[src/rtl/timer_if.sv]
// CPU system-bus signals seen by a memory-mapped responder.
// The CPU side drives the master modport; peripherals take the slave modport.
interface timer_if;
  logic [1:0]  t_cycle;
  logic [15:0] mem_addr;
  logic        mem_enable;
  logic        mem_write;
  logic [7:0]  mem_data_in;
  logic [7:0]  mem_data_out;
  logic        mem_selected;

  modport master (
    output t_cycle, mem_addr, mem_enable, mem_write, mem_data_in,
    input  mem_data_out, mem_selected
  );

  modport slave (
    input  t_cycle, mem_addr, mem_enable, mem_write, mem_data_in,
    output mem_data_out, mem_selected
  );
endinterface

[src/rtl/timer.sv]
// DIV/TIMA/TMA/TAC timer: free-running 16-bit system counter, falling-edge tick
// detector on a selectable counter tap, and TIMA overflow/reload sequencing with IRQ.
module timer #(
  parameter logic [15:0] BASE_ADDR = 16'hFF04
) (
  input  logic   clk,
  input  logic   reset,
  timer_if.slave bus,
  output logic   irq_timer
);
  typedef enum logic [1:0] {RUN = 2'd0, OVF = 2'd1, RELOAD = 2'd2} state_t;

  state_t      state_q, state_d;
  logic [15:0] sys_cnt_q, sys_cnt_d;
  logic [7:0]  tima_q, tima_d;
  logic [7:0]  tma_q, tma_d;
  logic [2:0]  tac_q, tac_d;
  logic [1:0]  sub_q, sub_d;
  logic        edge_prev_q, edge_prev_d;
  logic        irq_q, irq_d;

  logic [15:0] offs;
  logic        selected, wr;
  logic        wr_div, wr_tima, wr_tma, wr_tac;
  logic        tap, edge_in, tick;

  // Unsigned wrap makes any address below BASE_ADDR land far outside 0..3.
  assign offs     = bus.mem_addr - BASE_ADDR;
  assign selected = bus.mem_enable && (offs[15:2] == 14'd0);
  assign wr       = selected && bus.mem_write && (bus.t_cycle == 2'd3);
  assign wr_div   = wr && (offs[1:0] == 2'd0);
  assign wr_tima  = wr && (offs[1:0] == 2'd1);
  assign wr_tma   = wr && (offs[1:0] == 2'd2);
  assign wr_tac   = wr && (offs[1:0] == 2'd3);

  assign bus.mem_selected = selected;
  assign irq_timer        = irq_q;

  always_comb begin
    bus.mem_data_out = 8'hFF;
    if (selected) begin
      case (offs[1:0])
        2'd0:    bus.mem_data_out = sys_cnt_q[15:8];
        2'd1:    bus.mem_data_out = tima_q;
        2'd2:    bus.mem_data_out = tma_q;
        default: bus.mem_data_out = {5'b11111, tac_q};
      endcase
    end
  end

  // Tick sees the post-write counter and TAC, so DIV resets and TAC changes can glitch a tick.
  always_comb begin
    sys_cnt_d = wr_div ? 16'd0 : sys_cnt_q + 16'd1;
    tac_d     = wr_tac ? bus.mem_data_in[2:0] : tac_q;
    tma_d     = wr_tma ? bus.mem_data_in : tma_q;
    case (tac_d[1:0])
      2'b00:   tap = sys_cnt_d[9];
      2'b01:   tap = sys_cnt_d[3];
      2'b10:   tap = sys_cnt_d[5];
      default: tap = sys_cnt_d[7];
    endcase
    edge_in     = tac_d[2] & tap;
    edge_prev_d = edge_in;
    tick        = edge_prev_q & ~edge_in;
  end

  always_comb begin
    state_d = state_q;
    sub_d   = sub_q;
    tima_d  = tima_q;
    irq_d   = 1'b0;
    case (state_q)
      RUN: begin
        if (wr_tima) begin
          tima_d = bus.mem_data_in;
        end else if (tick) begin
          if (tima_q == 8'hFF) begin
            tima_d  = 8'h00;
            state_d = OVF;
            sub_d   = 2'd0;
          end else begin
            tima_d = tima_q + 8'd1;
          end
        end
      end
      OVF: begin
        if (wr_tima) begin
          tima_d  = bus.mem_data_in;
          state_d = RUN;
        end else if (sub_q == 2'd3) begin
          tima_d  = tma_d;
          irq_d   = 1'b1;
          state_d = RELOAD;
          sub_d   = 2'd0;
        end else begin
          sub_d = sub_q + 2'd1;
        end
      end
      RELOAD: begin
        if (wr_tma) tima_d = bus.mem_data_in;
        if (sub_q == 2'd3) begin
          state_d = RUN;
          sub_d   = 2'd0;
        end else begin
          sub_d = sub_q + 2'd1;
        end
      end
      default: state_d = RUN;
    endcase
  end

  always_ff @(posedge clk or posedge reset) begin
    if (reset) begin
      state_q     <= RUN;
      sub_q       <= 2'd0;
      sys_cnt_q   <= 16'd0;
      tima_q      <= 8'd0;
      tma_q       <= 8'd0;
      tac_q       <= 3'd0;
      edge_prev_q <= 1'b0;
      irq_q       <= 1'b0;
    end else begin
      state_q     <= state_d;
      sub_q       <= sub_d;
      sys_cnt_q   <= sys_cnt_d;
      tima_q      <= tima_d;
      tma_q       <= tma_d;
      tac_q       <= tac_d;
      edge_prev_q <= edge_prev_d;
      irq_q       <= irq_d;
    end
  end
endmodule
[src/flat_wrapper.sv]
// flat-port wrapper written by rule: the top's interface ports become plain ports
module timer_flat 
#(
  parameter logic [15:0] BASE_ADDR = 16'hFF04
)
  (clk, reset, irq_timer, bus_t_cycle, bus_mem_addr, bus_mem_enable, bus_mem_write, bus_mem_data_in, bus_mem_data_out, bus_mem_selected);
  timer_if bus_i ();
  input  logic clk;
  input  logic reset;
  output logic irq_timer;
  input wire logic [$bits(bus_i.t_cycle)-1:0] bus_t_cycle;
  input wire logic [$bits(bus_i.mem_addr)-1:0] bus_mem_addr;
  input wire logic [$bits(bus_i.mem_enable)-1:0] bus_mem_enable;
  input wire logic [$bits(bus_i.mem_write)-1:0] bus_mem_write;
  input wire logic [$bits(bus_i.mem_data_in)-1:0] bus_mem_data_in;
  output wire logic [$bits(bus_i.mem_data_out)-1:0] bus_mem_data_out;
  output wire logic [$bits(bus_i.mem_selected)-1:0] bus_mem_selected;
  assign bus_i.t_cycle = bus_t_cycle;
  assign bus_i.mem_addr = bus_mem_addr;
  assign bus_i.mem_enable = bus_mem_enable;
  assign bus_i.mem_write = bus_mem_write;
  assign bus_i.mem_data_in = bus_mem_data_in;
  assign bus_mem_data_out = bus_i.mem_data_out;
  assign bus_mem_selected = bus_i.mem_selected;
  timer #(.BASE_ADDR(BASE_ADDR)) u_core (.clk(clk), .reset(reset), .bus(bus_i), .irq_timer(irq_timer));
endmodule
[config.mk]
export PLATFORM = asap7
export DESIGN_NAME = timer_flat
export DESIGN_NICKNAME = d
export VERILOG_FILES = /design/src/rtl/timer_if.sv /design/src/rtl/timer.sv /design/src/flat_wrapper.sv
export SDC_FILE = /design/constraint.sdc
export NUM_CORES = 1
export LEC_CHECK = 0
export ABC_AREA = 0
export BUFFER_PORTS_ARGS = -buffer_cell BUFx3_ASAP7_75t_R
export CAP_MARGIN = 15
export CORE_MARGIN = 1
export CORE_UTILIZATION = 35
export CORNER = TC
export DETAILED_ROUTE_END_ITERATION = 8
export SYNTH_ARGS = -nofsm -noshare
export SYNTH_HDL_FRONTEND = slang
export SYNTH_SLANG_ARGS = --single-unit
[constraint.sdc]
# times in ps, capacitances in fF
create_clock -name clk -period 540 [get_ports clk]
set_input_delay 81 -clock clk [delete_from_list [all_inputs] [get_ports clk]]
set_output_delay 81 -clock clk [all_outputs]
set_load 2 [all_outputs]
==> flow_metrics.py, run 1 <==
metrics = {
    "drt": {
        "via_count": 2827,
        "wl_um": 762,
        "drtPass1Iterations": 4,
        "dr.first_iter.drc_count": 41,
        "via_per_inst": 6.35,
        "drc_errors": 0,
        "detail_route.wl_per_cell_um": 1.71,
        "final_antenna_net_count": 0,
    },
    "grt": {
        "grt_max_degree": 42,
        "first_global_vias": 2646,
        "grt_use_total_pct": 6.06,
        "grt_pass1_wl_um": 1220,
        "overflow": 0,
    },
    "critical_path": {
        "start_kind": "register",
        "cp.arrival_ps": 527,
        "critPathCaptureType": "register",
        "timing.rr.end": "u_core.tima_q[0]",
        "worstPathRequired_ps": 575,
        "r2r_cells": 11,
        "r2r-start": "u_core.sys_cnt_q[0]",
        "reg2reg_slack_ps": 48,
        "cp_num_buf_inv": 0,
        "slowest_stage": "DFFASRHQNx1",
        "critPathTopFamily": "compound AO/OA/AOI/OAI gates",
        "crit_chain": "OR5x1 > OR3x1 > OR3x1 > XOR2x2 > AND2x4 > OA211x2 > OA221x2 > OA31x2 > OAI22x1 > OA211x2 > AOI21x1",
        "crit_path_max_fanout": 9,
        "startpoint": "u_core.sys_cnt_q[0]",
        "crit_type": "register to register",
        "critical-path-max-stage-delay_ps": 83,
    },
    "clock_tree": {
        "numCtsBuffers": 5,
        "cts-root-buf": "BUFx2",
        "cts.repair.resized": 0,
        "clock_sinks": 41,
        "postCtsSetupBuffers": 0,
        "clock_latency_ps": 56,
        "htree_num_levels": 2,
        "ctsLongestPathBuffers": 2,
        "cts_tree": "done",
        "hold_buffers": 0,
        "clkTransAtPathRegs_ps": 41,
    },
    "layout": {
        "multiInputGateArea_um2": 20.8,
        "post-route-util_pct": 43.2,
        "diodes": 0,
        "mostFrequentLayoutCell": "BUFx3",
        "regArea_um2": 15.5,
        "final_cell_mix": "44 x BUFx3, 41 x DFFASRHQNx1, 41 x TIEHIx1",
        "syn2layout_area_growth_pct": 20.1,
        "fill_cells": 600,
        "layout.nets": 398,
        "layout-drive-gt1-share_pct": 33.6,
        "stdcell_count": 445,
    },
    "logic_synthesis": {
        "ys_ff_latch": 41,
        "synthTopCellsByArea": "DFFASRHQNx1 40%, AO21x1 5.7%, NAND2x1 5.2%",
        "synth_ff_type": "DFFASRHQNx1",
        "async_reset_ff_share_pct": 100,
        "yosys.area.top_type_share_pct": 40.2,
        "yosysWarningCount": 1,
        "synth_area_um2": 38.7,
        "synth_cell_types": 32,
        "synth_area_leader_cell": "DFFASRHQNx1",
        "synthCells": 287,
        "synth_area_per_cell_um2": 0.135,
        "yosysSeqAreaShare_pct": 40.2,
    },
    "power": {
        "leakage_uw": 0.0405,
        "pwr-share-clk_pct": 36.3,
        "switching_share_pct": 32.4,
        "power.density_nw_per_um2": 2880,
        "intPower_uw": 90.4,
        "finalPower_uw": 134,
        "power_frac_comb_pct": 15.6,
        "ir_drop_mv": 0.993,
        "switching_power_uw": 43.4,
        "seqPwrFrac_pct": 48.1,
    },
    "sta": {
        "fin_crit_ps": 492,
        "hold_viol": 0,
        "skew_ps": 5.84,
        "final.setup.tns_ps": 0,
        "tightest_slew_ps": 125,
        "drv_slew": 0,
        "rsz0062_at_grt": "false",
        "period_share_pct": 91.1,
        "setup_viol": 0,
        "slew_headroom_pct": 61.0,
        "max_freq_ghz": 2.03,
        "fin_hold_ws_ps": 39.9,
    },
    "worst_hold_path": {
        "min-delay-start": "bus_mem_data_in[0]",
        "whs_endpoint": "u_core.tac_q[0]",
        "hp-class": "input port to register",
        "min_path_cells": 2,
    },
    "floorplan": {
        "die_w_um": 12.5,
        "die-area_um2": 157,
        "start_util_pct": 36.0,
        "core_um2": 107,
        "ios": 40,
        "placementRows": 38,
        "die_h_um": 12.5,
    },
    "outcome": {
        "status": "finished, final reports clean",
    },
    "place": {
        "dpl.hpwl_um": 590,
        "io_buffers": 39,
        "placedCellCount": 437,
        "place.gp.congestion": 0.541,
    },
    "job": {
        "maxCapViolations": 0,
    },
}
-- worst max path at each step --
stage,endpoint,cells after the start
finish,u_core.tima_q[0],11
global route,u_core.tima_q[0],11
CTS,u_core.tima_q[0],11
detailed placement,u_core.tima_q[4],12
global placement,u_core.tima_q[6],12
floorplan,u_core.tima_q[0],10
-- cell families (layout without fill, tap and decap cells) --
family                    count (synthesis)  in the layout  synth area share, %
AOI/OAI and AO/OA                        90             90                 26.4
xor gates and xnor gates                  8              8                 3.32
buffers and inverters                    46             88                 5.96
DFF                                      41             41                 40.2
other                                     1             41                0.113
and+or+nand+nor                         101            101                 24.0
-- metrics by stage --
step                setup slack [ps]  area [um^2]
global route                    36.9         46.5
CTS                             47.9         46.5
floorplan                       69.0         40.4
detailed placement              48.2         45.8
finish                          48.2         46.5
global placement                50.2         45.8
-- cells in the mapped netlist, drive strengths merged, types with 2 or more instances --
cell type / number
OAI21: 14
AO21: 25
AND3: 17
OR5: 2
AND2: 23
NOR2: 6
AND5: 3
BUF: 10
OA21: 13
AND4: 2
OR2: 10
DFFASRHQN: 41
OR3: 11
AO22: 10
AO32: 6
INV: 36
NAND2: 23
AOI21: 2
OA221: 2
OA211: 13
NOR3: 2
XOR2: 7
-- power by group through the flow --
stage,registers [uW],clock network (uW),logic (uW)
6_report,64.4,48.6,20.9
5_1_grt,64.4,52.1,22.2
4_1_cts,64.4,49.5,20.9
3_5_place_dp,66.8,0,20.8
3_3_place_gp,66.8,0,20.8
2_1_floorplan,66.6,0,14.0
-- area by class of cell --
cell class	count	share of cell area (%)
multi-input cells	199	44.7
tie cells	41	3.86
repair buffers	44	8.28
clock buffers	6	1.16
well taps	76	4.77
clock inverters	2	0.345
flip-flops and latches	41	33.4
inverters	36	3.39
-- registers in the layout (all words and copies together) (netlist names) --
register,count
u_core.tma_q,8
u_core.irq_timer,1
u_core.sys_cnt_q,16
u_core.edge_prev_q,1
u_core.tac_q,3
u_core.state_q,2
u_core.tima_q,8
u_core.sub_q,2
-- layer usage --
layer  GRT usage [%]  wire length (um)
M7                 0                 0
M5              2.13                37
M6                 0                 0
M2              14.4               310
M3              11.8               364
M4              1.38                49
Power figures use the tool's default switching activity.
==> run 2, diff against run 1 <==
--- a/config.mk
+++ b/config.mk
@@ -11,6 +11,7 @@
 export CORE_MARGIN = 1
 export CORE_UTILIZATION = 35
 export CORNER = TC
+export CTS_BUF_LIST = BUFx8_ASAP7_75t_R
 export DETAILED_ROUTE_END_ITERATION = 8
 export SYNTH_ARGS = -nofsm -noshare
 export SYNTH_HDL_FRONTEND = slang
==> constraint.sdc (replaced) <==
# times in ps, capacitances in fF
create_clock -name clk -period 540 [get_ports clk]
set_input_delay 0 -clock clk [delete_from_list [all_inputs] [get_ports clk]]
set_output_delay 0 -clock clk [all_outputs]
set_load 2 [all_outputs]
==> flow_metrics.py, run 2 (synthesis results as in run 1) <==
metrics = {
    "grt": {
        "grt_max_degree": 42,
        "grt_pass1_wl_um": 1290,
        "overflow": 0,
        "grt_use_total_pct": 6.38,
        "first_global_vias": 2772,
    },
    "sta": {
        "rsz0062_at_grt": "false",
        "fin_crit_ps": 491,
        "period_share_pct": 91.0,
        "skew_ps": 3.14,
        "tightest_slew_ps": 133,
        "drv_slew": 0,
        "max_freq_ghz": 2.03,
        "setup_viol": 0,
        "slew_headroom_pct": 58.4,
        "final.setup.tns_ps": 0,
        "hold_viol": 0,
    },
    "clock_tree": {
        "cts_tree": "done",
        "clock_sinks": 41,
        "ctsLongestPathBuffers": 2,
        "htree_num_levels": 2,
        "clkTransAtPathRegs_ps": 18,
        "hold_buffers": 17,
        "cts-root-buf": "BUFx8",
        "numCtsBuffers": 5,
        "clock_latency_ps": 49,
        "postCtsSetupBuffers": 0,
        "cts.repair.resized": 0,
    },
    "floorplan": {
        "ios": 40,
        "placementRows": 38,
        "core_um2": 107,
        "die_w_um": 12.5,
        "start_util_pct": 36.0,
        "die-area_um2": 157,
        "die_h_um": 12.5,
    },
    "drt": {
        "dr.first_iter.drc_count": 92,
        "drc_errors": 0,
        "via_count": 2906,
        "final_antenna_net_count": 0,
        "detail_route.wl_per_cell_um": 1.71,
        "via_per_inst": 6.34,
        "wl_um": 782,
        "drtPass1Iterations": 3,
    },
    "outcome": {
        "status": "finished, final reports clean",
    },
    "layout": {
        "layout.nets": 412,
        "final_cell_mix": "41 x BUFx3, 41 x DFFASRHQNx1, 41 x TIEHIx1",
        "diodes": 0,
        "largest_register_ffs": 16,
        "post-route-util_pct": 44.5,
        "top_regs": "u_core.sys_cnt_q x16, u_core.tima_q x8, u_core.tma_q x8",
        "syn2layout_area_growth_pct": 23.8,
        "regMostFlops": "u_core.sys_cnt_q",
        "fill_cells": 588,
        "layout-drive-gt1-share_pct": 35.9,
    },
    "critical_path": {
        "reg2reg_slack_ps": 49,
        "r2r-start": "u_core.sys_cnt_q[0]",
        "crit_path_max_fanout": 9,
        "crit_chain": "OR5x1 > OR3x1 > OR3x1 > XOR2x2 > AND2x4 > OA211x2 > OA221x2 > OA31x2 > OAI22x1 > OA211x2 > AOI21x1",
        "worstPathRequired_ps": 569,
        "crit_type": "register to register",
        "r2r_cells": 11,
        "start_kind": "register",
        "timing.rr.end": "u_core.tima_q[0]",
        "slowest_stage": "DFFASRHQNx1",
        "cp.arrival_ps": 520,
        "critical-path-max-stage-delay_ps": 77,
        "critPathCaptureType": "register",
    },
    "power": {
        "ir_drop_mv": 1.37,
        "power.density_nw_per_um2": 3310,
        "leakage_uw": 0.0418,
    },
    "place": {
        "io_buffers": 39,
        "dpl.hpwl_um": 592,
        "place.gp.congestion": 0.536,
    },
    "worst_hold_path": {
        "hp-class": "input port to asynchronous set/reset pin",
    },
    "job": {
        "maxCapViolations": 0,
    },
}
run 2: area by class of cell:
class / instances / area [um^2] / area share, %
timing repair buffer: 58 / 4.83 / 10.1
sequential: 41 / 15.5 / 32.5
multi-input combinational: 199 / 20.8 / 43.4
inverter: 36 / 1.57 / 3.29
clock buffer: 6 / 1.05 / 2.19
clock inverter: 1 / 0.0875 / 0.183
tie: 41 / 1.79 / 3.75
tap: 76 / 2.22 / 4.63
run 2: report_power, final:
| group | switching, uW | total, uW | internal [uW] |
|---|---|---|---|
| Clock | 31.4 | 70.1 | 38.7 |
| Combinational | 11.7 | 23.0 | 11.3 |
| Sequential | 1.02 | 65.1 | 64.1 |
run 2: how the worst max path moves through the flow:
| stage | startpoint | to | slack, ps | cells past startpoint |
|---|---|---|---|---|
| 2_1_floorplan | u_core.sys_cnt_q[0] | u_core.tima_q[0] | 81 | 11 |
| 3_3_place_gp | u_core.sys_cnt_q[0] | u_core.tima_q[0] | 54 | 11 |
| 3_5_place_dp | u_core.sys_cnt_q[0] | u_core.tima_q[0] | 49 | 11 |
| 4_1_cts | u_core.sys_cnt_q[0] | u_core.tima_q[0] | 52 | 11 |
| 5_1_grt | u_core.sys_cnt_q[0] | u_core.tima_q[0] | 36 | 11 |
| 6_report | u_core.sys_cnt_q[0] | u_core.tima_q[0] | 49 | 11 |
run 2: through the flow:
step | area [um^2] | hold slack, ps | setup WS, ps | instances | power, uW
2_1_floorplan | 40.4 | 7.90 | 81.2 | 327 | 80.5
3_3_place_gp | 45.5 | 27.3 | 54.0 | 434 | 87.5
5_1_grt | 47.9 | 9.23 | 35.7 | 458 | 163
3_5_place_dp | 45.5 | 27.6 | 49.5 | 434 | 87.7
6_report | 47.9 | 6.84 | 48.6 | 458 | 158
4_1_cts | 47.9 | 8.26 | 52.3 | 458 | 159
run 2: per-layer routing:
metal | share of wire [%] | up-vias | routed length (um) | track usage, %
M1 | - | 1149 | - | -
M2 | 40 | 1594 | 311 | 14.6
M3 | 49 | 126 | 382 | 13.1
M4 | 6.6 | 37 | 52 | 1.41
M5 | 4.6 | 0 | 36 | 2.05
M6 | 0 | 0 | 0 | 0
M7 | 0 | - | 0 | 0
run 2: worst max-delay path, delay by kind of cell, from the launching register on:
| family | cells | cell delay, ps |
|---|---|---|
| AOI/OAI and AO/OA | 6 | 180 |
| DFF | 1 | 77 |
| xor gates and xnor gates | 1 | 40 |
| and+or+nand+nor | 4 | 171 |
==> run 3, diff against run 2 <==
--- a/config.mk
+++ b/config.mk
@@ -7,7 +7,7 @@
 export LEC_CHECK = 0
 export ABC_AREA = 0
 export BUFFER_PORTS_ARGS = -buffer_cell BUFx3_ASAP7_75t_R
-export CAP_MARGIN = 15
+export CAP_MARGIN = 20
 export CORE_MARGIN = 1
 export CORE_UTILIZATION = 35
 export CORNER = TC
==> constraint.sdc (replaced) <==
# times in ps, capacitances in fF
create_clock -name clk -period 448 [get_ports clk]
set_input_delay 0 -clock clk [delete_from_list [all_inputs] [get_ports clk]]
set_output_delay 0 -clock clk [all_outputs]
set_load 2 [all_outputs]
==> flow_metrics.py, run 3 (synthesis results as in run 1) <==
metrics = {
    "critical_path": {
        "crit_path_max_fanout": 3,
        "startpoint": "u_core.sys_cnt_q[4]",
        "critPathCaptureType": "register",
        "r2r-start": "u_core.sys_cnt_q[4]",
        "worstPathRequired_ps": 491,
        "cp.arrival_ps": 480,
        "crit_type": "register to register",
        "start_kind": "register",
    },
    "clock_tree": {
        "cts-root-buf": "BUFx8",
        "clock_latency_ps": 48,
        "clkTransAtPathRegs_ps": 16,
        "cts.repair.resized": 0,
        "postCtsSetupBuffers": 0,
        "numCtsBuffers": 5,
        "ctsLongestPathBuffers": 2,
        "clock_sinks": 41,
        "htree_num_levels": 2,
        "cts_tree": "done",
        "hold_buffers": 16,
    },
    "grt": {
        "first_global_vias": 2854,
        "top_usage_layer": "M2",
        "grt_use_total_pct": 6.50,
        "overflow": 0,
        "use_m3_pct": 13.3,
        "grt_max_degree": 25,
        "m2_usage_pct": 14.8,
        "grtUsagem4_pct": 1.41,
        "grt_pass1_wl_um": 1310,
    },
    "sta": {
        "hold_viol": 0,
        "drv_slew": 0,
        "tightest_slew_ps": 206,
        "fin_crit_ps": 437,
        "slew_headroom_pct": 35.5,
        "final.setup.tns_ps": 0,
        "max_freq_ghz": 2.29,
        "skew_ps": 2.43,
        "setup_viol": 0,
        "rsz0062_at_grt": "false",
        "period_share_pct": 97.5,
    },
    "layout": {
        "final_cell_mix": "54 x BUFx3, 41 x DFFASRHQNx1, 41 x TIEHIx1",
        "layout-drive-gt1-share_pct": 37.7,
        "fill_cells": 561,
        "mostFrequentLayoutCell": "BUFx3",
        "largest_register_ffs": 16,
        "diodes": 0,
        "top_regs": "u_core.sys_cnt_q x16, u_core.tima_q x8, u_core.tma_q x8",
        "post-route-util_pct": 45.6,
        "syn2layout_area_growth_pct": 26.6,
        "regMostFlops": "u_core.sys_cnt_q",
        "design_area_um2": 49.0,
        "stdcell_count": 471,
        "layout.nets": 424,
    },
    "drt": {
        "via_count": 3007,
        "via_per_inst": 6.38,
        "drtPass1Iterations": 3,
        "final_antenna_net_count": 0,
        "drc_errors": 0,
        "dr.first_iter.drc_count": 120,
        "wl_um": 794,
        "detail_route.wl_per_cell_um": 1.69,
    },
    "floorplan": {
        "core_um2": 107,
        "ios": 40,
        "start_util_pct": 36.0,
        "die-area_um2": 157,
        "die_w_um": 12.5,
        "placementRows": 38,
        "die_h_um": 12.5,
    },
    "power": {
        "leakage_uw": 0.0444,
        "ir_drop_mv": 2.18,
        "power.density_nw_per_um2": 3870,
        "finalPower_uw": 189,
    },
    "worst_hold_path": {
        "hp-class": "input port to asynchronous set/reset pin",
    },
    "job": {
        "maxCapViolations": 0,
    },
    "place": {
        "place_area_um2": 46.6,
        "dpl.hpwl_um": 627,
        "place.gp.congestion": 0.536,
        "placedCellCount": 447,
        "io_buffers": 39,
    },
    "outcome": {
        "status": "finished, final reports clean",
    },
}
==> run 3: cell count changes in the layout (fill, tap and decap cells not counted), sizes merged <==
cell and change:
BUF +12, INV +1
==> run 3: final timing paths <==
check | cells after the start | end | slack [ps]
setup reg to reg | 11 | u_core.sub_q[0] | 11
hold reg to reg | 2 | u_core.sys_cnt_q[6] | 71
setup / recovery | 11 | u_core.sub_q[0] | 11
max in group asynchronous | 3 | u_core.tima_q[2] | 342
hold / removal | 2 | u_core.sys_cnt_q[11] | 0.2
min in group clk | 4 | u_core.sys_cnt_q[10] | 8
==> run 3: final cells by class <==
cell class	count	area, um^2	area share [%]
clock buffers	6	1.05	2.14
flip-flops and latches	41	15.5	31.7
tie cells	41	1.79	3.66
clock inverters	2	0.117	0.238
inverters	36	1.57	3.22
well taps	76	2.22	4.53
repair buffers	70	5.89	12.0
multi-input cells	199	20.8	42.5
==> run 3: report_power, final <==
group          internal (uW)  switching (uW)  total [uW]
clock                   46.8            36.2        83.0
combinational           13.7            14.4        28.2
sequential              77.3           0.995        78.3
total                    138            51.7         189
==> run 3: critical path, cell delays in order (launching register included) <==
cell         delay [ps]
DFFASRHQNx1          66
OR5x1                55
OR3x1                35
OR3x1                35
XOR2x2               29
AND2x4               20
OA211x2              31
OA221x2              41
OR3x1                36
OA21x2               28
OA211x2              31
AO21x1               22
==> run 3: stage by stage <==
step	setup slack, ps	hold slack, ps
after detailed placement	13.5	27.8
after CTS	12.1	1.52
after global routing	2.38	5.46
after floorplan	-10.6	7.90
after global placement	17.1	27.4
final	11.1	0.197
==> run 3: metal layers <==
metal / wire length, um / vias up
M7: 0 / -
M6: 0 / 0
M1: - / 1174
M4: 52 / 37
M3: 402 / 138
M2: 303 / 1658
M5: 36 / 0
